## src/rtl/bin2bcd_seq.sv

```systemverilog
// Sequential binary-to-BCD converter (double dabble, one bit per clock).
// Latency: done pulses WIDTH edges after the accepting edge; back-to-back conversions take WIDTH+1 edges each.
// Backpressure: start is ignored while busy=1; bcd/ovf hold their last result until the next conversion completes.
//
// Ports:
//   clk   - clock, all state changes on the rising edge
//   rst   - asynchronous active-high reset
//   start - conversion request, accepted only while idle
//   bin   - unsigned binary input, captured on the accepting edge
//   busy  - high while a conversion is in progress
//   done  - one-cycle pulse when bcd/ovf carry a new result
//   bcd   - packed BCD result, digit 0 (units) in bits [3:0]
//   ovf   - last converted value was >= 10^DIGITS
module bin2bcd_seq #(
    parameter int WIDTH  = 14,
    parameter int DIGITS = 4
) (
    input  logic                  clk,
    input  logic                  rst,
    input  logic                  start,
    input  logic [WIDTH-1:0]      bin,
    output logic                  busy,
    output logic                  done,
    output logic [4*DIGITS-1:0]   bcd,
    output logic                  ovf
);

    localparam int CW = $clog2(WIDTH + 1);
    localparam logic [CW-1:0] LAST_ITER = CW'(WIDTH - 1);

    typedef enum logic {
        IDLE  = 1'b0,
        SHIFT = 1'b1
    } state_t;

    state_t                state_q, state_d;
    logic [WIDTH-1:0]      sh_q, sh_d;
    logic [4*DIGITS-1:0]   scr_q, scr_d;
    logic [CW-1:0]         cnt_q, cnt_d;
    logic                  ovf_acc_q, ovf_acc_d;
    logic [4*DIGITS-1:0]   bcd_q, bcd_d;
    logic                  ovf_q, ovf_d;
    logic                  done_q, done_d;

    // One double-dabble step: adjust every digit >= 5 by +3, then shift
    // {scratch, shift register} left by one.  The bit leaving the top digit
    // is the decimal carry out of the top digit, i.e. the value crossed
    // 10^DIGITS, and is dropped from the scratch (keeping it modulo 10^DIGITS).
    logic [4*DIGITS-1:0]   scr_adj;
    logic [4*DIGITS-1:0]   scr_shift;
    logic [WIDTH-1:0]      sh_shift;
    logic                  carry_out;

    always_comb begin
        scr_adj = '0;
        for (int i = 0; i < DIGITS; i++) begin
            scr_adj[4*i +: 4] = (scr_q[4*i +: 4] >= 4'd5) ? (scr_q[4*i +: 4] + 4'd3)
                                                          : scr_q[4*i +: 4];
        end
    end

    assign {carry_out, scr_shift, sh_shift} = {scr_adj, sh_q, 1'b0};

    always_comb begin
        state_d   = state_q;
        sh_d      = sh_q;
        scr_d     = scr_q;
        cnt_d     = cnt_q;
        ovf_acc_d = ovf_acc_q;
        bcd_d     = bcd_q;
        ovf_d     = ovf_q;
        done_d    = 1'b0;

        case (state_q)
            IDLE: begin
                if (start) begin
                    sh_d      = bin;
                    scr_d     = '0;
                    cnt_d     = '0;
                    ovf_acc_d = 1'b0;
                    state_d   = SHIFT;
                end
            end
            SHIFT: begin
                scr_d     = scr_shift;
                sh_d      = sh_shift;
                ovf_acc_d = ovf_acc_q | carry_out;
                if (cnt_q == LAST_ITER) begin
                    // Counter stops at WIDTH-1; it never needs the value WIDTH.
                    bcd_d   = scr_shift;
                    ovf_d   = ovf_acc_q | carry_out;
                    done_d  = 1'b1;
                    state_d = IDLE;
                end else begin
                    cnt_d = cnt_q + CW'(1);
                end
            end
            default: begin
                state_d = IDLE;
            end
        endcase
    end

    always_ff @(posedge clk or posedge rst) begin
        if (rst) begin
            state_q   <= IDLE;
            sh_q      <= '0;
            scr_q     <= '0;
            cnt_q     <= '0;
            ovf_acc_q <= 1'b0;
            bcd_q     <= '0;
            ovf_q     <= 1'b0;
            done_q    <= 1'b0;
        end else begin
            state_q   <= state_d;
            sh_q      <= sh_d;
            scr_q     <= scr_d;
            cnt_q     <= cnt_d;
            ovf_acc_q <= ovf_acc_d;
            bcd_q     <= bcd_d;
            ovf_q     <= ovf_d;
            done_q    <= done_d;
        end
    end

    assign busy = (state_q == SHIFT);
    assign done = done_q;
    assign bcd  = bcd_q;
    assign ovf  = ovf_q;

endmodule

```

## config.mk

```make
export PLATFORM = ihp-sg13g2
export DESIGN_NAME = bin2bcd_seq
export DESIGN_NICKNAME = d
export VERILOG_FILES = /design/src/rtl/bin2bcd_seq.sv
export SDC_FILE = /design/constraint.sdc
export NUM_CORES = 1
export LEC_CHECK = 0
export ABC_CLOCK_PERIOD_IN_PS = 1400
export BUFFER_PORTS_ARGS = -buffer_cell sg13g2_buf_2
export CAP_MARGIN = 15
export CORE_MARGIN = 35
export CORE_UTILIZATION = 50
export DETAILED_ROUTE_END_ITERATION = 10
export GPL_TIMING_DRIVEN = 0
export PLACE_DENSITY = 0.75
export SYNTH_ARGS = -nofsm -noshare
export SYNTH_HDL_FRONTEND = slang
export SYNTH_SLANG_ARGS = --single-unit
```

## constraint.sdc

```tcl
create_clock -name clk -period 1.4 [get_ports clk]
set_clock_uncertainty 0.05 [all_clocks]
set_input_delay 0.28 -clock clk [delete_from_list [all_inputs] [get_ports clk]]
set_output_delay 0.28 -clock clk [all_outputs]
set_load 0.01 [all_outputs]
```

After elaboration in Yosys (flattened, before gate mapping):

Cells that the tools add are included.

* add/subtract/negate cells: 5
* $mul: 0
* div/mod/pow operators: 0
* $lt $le $gt $ge: 4
* equality and inequality tests: 3
* shifts and indexed selects: 0
* muxes and demuxes: 18
* bitwise logic cells: 2
* reduce and logical (&&, ||, !) cells: 2

Operator list (count)
* case mux 16 bit (2 select lines): 1
* case mux 14 bit (2 select lines): 1
* 2-to-1 mux 4 bit: 6
* adder 4 x 2 -> 4 bit, second input constant: 4
* >= comparator 4 x 3 -> 1 bit, second input constant: 4
* 2-to-1 mux 16 bit: 1
* 2-to-1 mux 14 bit: 1
* case mux 4 bit (2 select lines): 1
* 2-to-1 mux 1 bit: 5
* adder 4 x 1 -> 4 bit, second input constant: 1
* == test 4 bit, second input constant: 1
* != test 2 bit, second input constant: 2
* case mux 1 bit (2 select lines): 2
* AND reduction 2 bit: 2
* NOT 1 bit: 1
* OR 1 bit: 1

* flip-flop bits (word level): 54
* bits in latches: 0
* memory bits (writable): 0
* ROM bits: 0
* input port bits: 17
* output and inout bits: 19
* word-level logic and storage cells: 42
* memories kept: 0

Logic depth before layout (Yosys ltp):

Gate-level depths: netlist of run 1.

* depth in word-level cells: 4
* gate-level depth with buffers: 6
* gate-level depth less buffers: 4

Least setup slack after synthesis of run 1:

Ideal clock, no wire load.

* kind: reg-to-reg
* from: reg state_q, in the netlist busy
* to: reg bcd_q[4], in the netlist bcd[4]
* library setup time: 0.122 ns
* arrival time: 0.741 ns
* required time: 1.228 ns
* slack: 0.487 ns
* cell stages (with the launch flop): 6
* path buffers: 2
* period minus slack after synthesis: 0.913 ns
* path through: dfrbpq_1 -> buf_8 -> nand3b_1 -> nor2_2 -> buf_8 -> mux2_1

* cells in the longest elaborated chain, start to end: 1

RTL lines
* start, declared: line 36 `state_t state_q, state_d;`
* start signal, assigned: line 115 `state_q <= state_d;`
* AND reduction 2 bit (no line)
* end signal, assigned: line 111 `bcd_q <= '0;`
* end signal, assigned: line 120 `bcd_q <= bcd_d;`
* end, declared: line 41 `logic [4*DIGITS-1:0] bcd_q, bcd_d;`

No other way between the ends.
A chain may end at the register's enable or synchronous reset.

Worst setup path after layout of run 1:

* from: reg state_q, in the netlist busy
* to: reg bcd_q[2], in the netlist bcd[2]

The elaborated chain is that of the path after synthesis.

==> results of run 1 <==
layer usage:
layer | wire (µm) | part of all wire [%]
Metal2 | 4510 | 50
Metal4 | 267 | 2.9
Metal5 | 11 | 0.12
Metal3 | 4300 | 47
registers in the layout, indices dropped and copies added, names as in the netlist:
register and cells:
bcd 16, busy 1, cnt_q 4, done 1
ovf 1, ovf_acc_q 1, scr_q 16, sh_q 14
cells in the final DEF, fill, tap and decap left out:
cell type	instances
dfrbpq_1	53
buf_2	46
o21ai_1	36
nand2_1	34
a21oi_1	34
buf_1	26
nor2_1	22
and2_1	13
mux2_1	12
inv_1	10
buf_4	10
nand3_1	7
a22oi_1	6
nand2b_1	6
nor3_1	5
xnor2_1	4
buf_8	3
nand3b_1	3
a21o_1	3
nor2_2	2
or2_1	2
nor2b_1	2
inv_2	2
dfrbpq_2	1
metrics by stage:
step / hold WS, ns / power (mW) / setup TNS [ns] / util, %
after floorplan: 0.213 / 4.19 / 0 / -
after global placement: 0.222 / 4.63 / 0 / 56.9
after detailed placement: 0.230 / 4.74 / -2.62 / 59.1
after CTS: 0.161 / 5.30 / 0 / 60.8
after global routing: 0.145 / 5.57 / 0 / 61.0
final: 0.179 / 5.26 / 0 / 61.0
critical path: cells and delay by family (launching register included):
family,cells,cell delay [ns]
compound gates,1,0.07
buf+inv,6,0.60
flops,1,0.20
simple gates,2,0.24
worst max path at each step:
stage,startpoint,to,slack [ns]
global route,busy,bcd[2],0.001
CTS,busy,ovf,0.01
finish,busy,bcd[2],0.11
global placement,rst,bcd[15],0.13
detailed placement,busy,ovf,-0.22
floorplan,rst,bcd[0],0.40
logic make-up (layout without fill, tap and decap cells):
kind of cell / count (synthesis) / in the layout
flops: 54 / 54
compound gates: 79 / 79
mux: 12 / 12
xor+xnor: 4 / 4
simple gates: 96 / 96
buf+inv: 25 / 97
report_power, final:
part	switching [mW]	internal [mW]
clock	0.309	0.241
sequential	0.298	2.93
combinational	0.782	0.695
total	1.39	3.87
repair_timing:
| action | CTS | global route |
|---|---|---|
| resized for setup | 4 | 2 |
| setup buffers | 0 | 1 |
| setup endpoints to repair | 25 | 12 |
| pin swaps | 0 | 1 |
layout make-up:
class	count	area [µm²]	share of cell area, %
Sequential cell	54	2650	49.6
Multi-Input combinational cell	191	1800	33.7
Timing Repair Buffer	61	517	9.69
Buffer	15	174	3.26
Clock buffer	9	131	2.45
Inverter	10	58.1	1.09
Clock inverter	2	10.9	0.204
==> metrics.txt, run 1 <==
crit-path cells buf_8 -> buf_2 -> nand3b_1 -> nor2_2 -> buf_8 -> buf_4 -> buf_8 -> buf_2 -> a21oi_1; post-synthesis simple-gate area fraction 16.8%; fmax 0.775 GHz; pre-CTS setup slack -0.219 ns; TritonRoute pass-1 iters 4; warnings from Yosys 1; syn_nets 287; max_cap viols 0; CP Max Fanout 8; most used cell, CP buf_8; first-pass GRT wire length 13800 µm; Setup violations, final 0; maximum VDD drop 8.23 mV; largest net degree at the start of global routing 9; Req. time, crit path 1.46 ns; Filler cells 484; Post-Place Cell Area 5170 µm²; max-fanout violation count 0; worst reg2reg path depth 9; #FFs+latches synth 54; GRT Max-Usage Layer Metal2; Seq/Total Area, Yosys 56.6%; CTS buffer count 9; grt Metal2 use 10.6%; total placed cells including tap cells 330; clk sink count 54; Die ar. 27800 µm²; Pleak 238 nW; critical path type reg -> reg; Final min period 1.29 ns; top cells by area, synth dfrbpq_1, o21ai_1, a21oi_1, nand2_1, mux2_1; die extent in x 167 µm; Tapcells 0; Post-Route WL 9080 µm; cell area after synthesis 4670 µm²; Skew-Pair Late Insertion Delay 0.23 ns; CTS tree done; RR Startpoint busy; CTS clk-pin slew, worst paths 0.05 ns; P per Cell Area 986 nW/µm²; vias in the first global route 2109; post-synthesis mux area share 4.66%; hold path start bin[0]; fraction of layout cells with a size suffix above 1 18.7%; Remaining DRCs 0; Synth top area share 56.6%; endpoints failing hold 0; Final Max Slew Viols 0; post-DR vias/cell 6.12; CTS H-tree depth 3; Antenna Diode Count 0; DRT iter0 DRCs 110; remaining antenna violation count 0; RSZ-0062 raised after global routing no; worst min path class in -> reg; Die Ht 167 µm; Setup WS post-layout 0.109 ns; CP Data Arrival Time 1.35 ns; cell taking the most area after synthesis dfrbpq_1; final worst-path cycle share 92.2%; final net count 359; cell with the most instances after synthesis dfrbpq_1; Row Count 24; Non-Filler Instances 342; starting density of the core 53.4%; Final HPWL DP 7010 µm; post-synthesis xor/xnor area fraction 1.24%; Routed wire per std cell 26.6 µm; Synth-to-Final Area Change 14.2%; GR Metal3 Demand/Resource 7.34%; Remaining Overflow, GRT 0; reg-to-reg slack, setup 0.11 ns; cells after synthesis 270; grt Metal4 use 0%; IO buf count 34; Worst-Margin Slew 0.243 ns; ys flop type dfrbpq_1; Mean Syn Cell Area 17.3 µm²; Root Driver buf_4; hold-fix buffers at CTS 0; Tot GR Track Use 4.40%; post-route cell area 5340 µm²; gpl congestion 0.502; boundary pin count 36; CTS max path bufs 2; CP startpoint kind flop; CP max-delay cell dfrbpq_2; outcome complete, no violations; Endpoint, Worst Hold sh_q[0]; most instantiated cells after synthesis dfrbpq_1, o21ai_1, a21oi_1, nand2_1, nor2_1; core region area 8750 µm²; Worst Setup End Kind flop; post-synth cell types 22; initial antenna violation count 0; WHS Path Cells 3; reg-to-reg endpoint bcd[2]; Compound-Gate Fraction of Synth Area 15.8%; via count 2094; Relative slew margins 90.3%; combinational family with the most area after synthesis simple AND/OR/NAND/NOR gates; critical path's largest stage delay 0.20 ns
Note: power is estimated with default switching activity, not from simulation.
==> inputs of run 2 (changes only) <==
--- a/config.mk
+++ b/config.mk
@@ -6,13 +6,14 @@
 export NUM_CORES = 1
 export LEC_CHECK = 0
 export ABC_CLOCK_PERIOD_IN_PS = 1400
-export BUFFER_PORTS_ARGS = -buffer_cell sg13g2_buf_2
 export CAP_MARGIN = 15
 export CORE_MARGIN = 35
 export CORE_UTILIZATION = 50
 export DETAILED_ROUTE_END_ITERATION = 10
+export DONT_BUFFER_PORTS = 1
 export GPL_TIMING_DRIVEN = 0
-export PLACE_DENSITY = 0.75
+export PLACE_DENSITY = 0.71
+export SKIP_LAST_GASP = 1
 export SYNTH_ARGS = -nofsm -noshare
 export SYNTH_HDL_FRONTEND = slang
 export SYNTH_SLANG_ARGS = --single-unit
==> run 2 against run 1 <==
Net effect:
- die area did not move
- final cell count fell by 10%
- first-iteration DRC count rose by 0.91%
- total power fell by 2.3%
- non-clock buffer count fell by 35
- design area fell by 5.7%
- critical path type unchanged
- sequential cell count did not move
==> metrics.txt, run 2 (synthesis gave the netlist of run 1 again) <==
Skew-Pair Late Insertion Delay 0.23 ns; starting density of the core 53.4%; die extent in x 167 µm; maximum VDD drop 6.07 mV; CTS H-tree depth 3; Antenna Diode Count 0; total placed cells including tap cells 295; Worst Setup End Kind flop; Final Max Slew Viols 0; gpl congestion 0.500; max_cap viols 0; reg-to-reg slack, setup 0.08 ns; grt Metal4 use 0%; Relative slew margins 89.7%; Setup violations, final 0; post-DR vias/cell 6.50; fmax 0.757 GHz; final worst-path cycle share 94.4%; CTS clk-pin slew, worst paths 0.05 ns; Final min period 1.32 ns; commonest cells after routing, fill and taps aside dfrbpq_1, o21ai_1, nand2_1, a21oi_1, buf_1; Synth-to-Final Area Change 7.61%; RSZ-0062 raised after global routing no; vias in the first global route 2001; Req. time, crit path 1.46 ns; boundary pin count 36; outcome complete, no violations; CP Data Arrival Time 1.38 ns; minimum hold slack 0.103 ns; GR Metal3 Demand/Resource 7.48%; worst min path class in -> reg; via count 1997; Setup TNS 0 ns; TritonRoute pass-1 iters 4; Tot GR Track Use 4.34%; CP Max Fanout 8; Metal3 wire len 4270 µm; max-fanout violation count 0; CP startpoint kind flop; Worst-Margin Slew 0.257 ns; first-pass GRT wire length 13600 µm; core region area 8750 µm²; Tot Pwr 5.14 mW; Pleak 255 nW; endpoints failing hold 0; GRT Max-Usage Layer Metal2; Post-Route WL 8980 µm; hold-fix buffers at CTS 0; fin util 57.5%; largest net degree at the start of global routing 9; Routed wire per std cell 29.2 µm; most common cell after layout, fill and taps aside dfrbpq_1; CTS tree done; CTS buffer count 9; Final HPWL DP 6930 µm; IO buf count 0; Row Count 24; Remaining Overflow, GRT 0; final net count 324; Non-Filler Instances 307; Metal2 wire length 4600 µm; critical path type reg -> reg; Root Driver buf_4; CTS max path bufs 2; Remaining DRCs 0; routed wl Metal4 113 µm; P per Cell Area 1020 nW/µm²; clk sink count 54; grt Metal2 use 10.1%; Die ar. 27800 µm²; Tapcells 0; DRT iter0 DRCs 111; Die Ht 167 µm; fraction of layout cells with a size suffix above 1 9.77%; remaining antenna violation count 0; initial antenna violation count 0
==> run 2: changes by cell type in the layout (fill, tap and decap cells not counted) <==
| cell | change |
|---|---|
| buf_1 | -1 |
| buf_2 | -34 |
| buf_4 | -1 |
| buf_8 | +1 |
==> run 2: metal layers <==
metal	part of all wire (%)	vias up
Metal4	1.3	0
Metal5	0	-
Metal2	51	923
Metal1	-	1032
Metal3	48	42
==> run 2: metrics by stage <==
stage / cell area [µm²] / worst slack (ns)
floorplan: 4680 / 0.398
global placement: 4680 / 0.192
detailed placement: 4860 / -0.260
CTS: 5010 / 0.0162
global route: 5030 / 0.0281
finish: 5030 / 0.0787
==> run 2: cell type report <==
type / count / area (µm²)
Fill cell: 481 / 3720
Sequential cell: 54 / 2650
Multi-Input combinational cell: 191 / 1800
Timing Repair Buffer: 26 / 210
Buffer: 15 / 174
Clock buffer: 9 / 131
Inverter: 10 / 58.1
Clock inverter: 2 / 10.9
==> run 2: critical path, stage by stage (launching register included) <==
cell and delay (ns):
dfrbpq_2 0.22, buf_8 0.08, buf_2 0.11, buf_2 0.13, buf_2 0.16, buf_1 0.15
buf_1 0.20, o21ai_1 0.11
==> run 2: what timing repair did <==
action / in CTS / in global routing
setup buffers: 0 / 1
pin swaps: 0 / 1
endpoints found under the setup margin: 25 / 14
resized for setup: 5 / 2
==> run 2: worst paths after layout <==
kind / cells past startpoint / end / startpoint
max: 7 / sh_q[10] / busy
min: 2 / sh_q[0] / bin[0]
max reg2reg: 7 / sh_q[10] / busy
min reg2reg: 2 / ovf_acc_q / ovf_acc_q
max in group asynchronous: 4 / scr_q[10] / rst
min in group asynchronous: 2 / scr_q[6] / rst
==> run 2: where the power goes <==
part           total [mW]  internal [mW]  switching, mW
Sequential           3.33           2.94          0.398
Combinational        1.25          0.581          0.665
Clock               0.562          0.241          0.320
Total                5.14           3.76           1.38
==> inputs of run 3 (changes only) <==
--- a/config.mk
+++ b/config.mk
@@ -7,12 +7,15 @@
 export LEC_CHECK = 0
 export ABC_CLOCK_PERIOD_IN_PS = 1400
 export CAP_MARGIN = 15
+export CELL_PAD_IN_SITES_DETAIL_PLACEMENT = 2
+export CELL_PAD_IN_SITES_GLOBAL_PLACEMENT = 2
+export CORE_ASPECT_RATIO = 1.1
 export CORE_MARGIN = 35
-export CORE_UTILIZATION = 50
+export CORE_UTILIZATION = 37
 export DETAILED_ROUTE_END_ITERATION = 10
 export DONT_BUFFER_PORTS = 1
 export GPL_TIMING_DRIVEN = 0
-export PLACE_DENSITY = 0.71
+export PLACE_DENSITY_LB_ADDON = 0.1
 export SKIP_LAST_GASP = 1
 export SYNTH_ARGS = -nofsm -noshare
 export SYNTH_HDL_FRONTEND = slang
==> run 3 against run 2 <==
Net effect:
- sequential share of layout area about the same
- sequential power barely moved
- highest routed layer unchanged
- routed wire length increased by 16%
- combinational power hardly changed
- sequential cell count unchanged
- first-iteration DRC count fell by 59%
- design area barely moved
- via count down 0.20%
- die area grew 20%
==> metrics.txt, run 3 (synthesis gave the netlist of run 1 again) <==
outcome complete, no violations; Post-Route WL 10400 µm; Synth-to-Final Area Change 7.69%; Remaining Overflow, GRT 0; post-DR vias/cell 6.49; Remaining DRCs 0; Req. time, crit path 1.47 ns; commonest cells after routing, fill and taps aside dfrbpq_1, o21ai_1, nand2_1, a21oi_1, buf_1; Root Driver buf_4; Worst Setup End Kind flop; CTS max path bufs 2; vias in the first global route 2186; Routed wire per std cell 33.8 µm; Worst-Margin Slew 0.254 ns; via count 1993; Final HPWL DP 7910 µm; endpoints failing hold 0; Die ar. 33300 µm²; critical path type reg -> reg; IO buf count 0; Final Max Slew Viols 0; starting density of the core 38.5%; initial antenna violation count 0; boundary pin count 36; remaining antenna violation count 0; clk sink count 54; CTS H-tree depth 3; most common cell after layout, fill and taps aside dfrbpq_1; Pleak 461 nW; fmax 0.777 GHz; worst min path class in -> reg; Tot GR Track Use 4.24%; RSZ-0062 raised after global routing no; Setup violations, final 0; CTS tree done; gpl congestion 0.489; CP Data Arrival Time 1.36 ns; core region area 12100 µm²; P per Cell Area 1030 nW/µm²; Skew-Pair Late Insertion Delay 0.24 ns; maximum VDD drop 6.40 mV; Relative slew margins 89.9%; die extent in x 177 µm; largest net degree at the start of global routing 9; Tot Pwr 5.18 mW; final net count 324; Die Ht 188 µm; Row Count 30; Antenna Diode Count 0; max_cap viols 0; CP startpoint kind flop; Tapcells 0; CTS clk-pin slew, worst paths 0.05 ns; Final min period 1.29 ns; TritonRoute pass-1 iters 4; final worst-path cycle share 91.9%; DRT iter0 DRCs 46; first-pass GRT wire length 15600 µm; CP Max Fanout 8; hold-fix buffers at CTS 0; fraction of layout cells with a size suffix above 1 10.4%; max-fanout violation count 0; fin util 41.5%; CTS buffer count 9
## run 3: cell types whose count changed in the layout (fill, tap and decap cells not counted)
cell   previous run  this run
buf_2            12        14
buf_1            25        23
## run 3: cell type report
cell class | count | area, µm²
fillers | 794 | 7110
flip-flops and latches | 54 | 2650
multi-input cells | 191 | 1800
repair buffers | 26 | 214
plain buffers | 15 | 174
clock buffers | 9 | 131
inverters | 10 | 58.1
clock inverters | 2 | 10.9
## run 3: path summary, 6_finish.rpt
kind                              start        to  cells past startpoint  slack (ns)
worst max-delay path               busy    bcd[9]                      9        0.11
worst min-delay path             bin[0]   sh_q[0]                      2         0.1
worst max register to register     busy    bcd[9]                      9        0.11
worst min register to register  sh_q[1]   sh_q[2]                      2        0.25
max in group asynchronous           rst   bcd[13]                      3        0.68
min in group asynchronous           rst  scr_q[7]                      2        0.28
## run 3: worst max-delay path, cell delays in order (launching register included)
cell and delay, ns:
dfrbpq_2 0.23, buf_8 0.08, buf_2 0.12, nand3b_1 0.13, nor2_2 0.10, buf_8 0.10
buf_8 0.09, buf_8 0.08, buf_2 0.11, a21oi_1 0.07
## run 3: report_power, final
group	total, mW	internal [mW]	switching [mW]
combinational	1.27	0.581	0.686
clock	0.584	0.242	0.342
sequential	3.33	2.93	0.393
total	5.18	3.76	1.42
## run 3: through the flow
step / instances / setup WS, ns / hold WS, ns / setup TNS [ns] / cell area, µm²
after floorplan: 270 / 0.398 / 0.213 / 0 / 4680
after global placement: 270 / 0.144 / 0.227 / 0 / 4680
after detailed placement: 295 / -0.352 / 0.236 / -5.91 / 4860
after CTS: 306 / 0.0285 / 0.0934 / 0 / 5020
after global routing: 307 / 0.00686 / 0.0810 / 0 / 5030
final: 307 / 0.113 / 0.0990 / 0 / 5030
## run 3: what timing repair did
action	CTS	global route
gates resized for setup	7	2
pin swaps	0	1
gates cloned	0	0
setup endpoints to repair	25	8
setup buffers	0	1
## run 3: per-layer routing
metal	routed length, µm	GRT usage, %
Metal2	5410	9.97
Metal3	4950	7.24
Metal4	21	0
Metal5	0	0
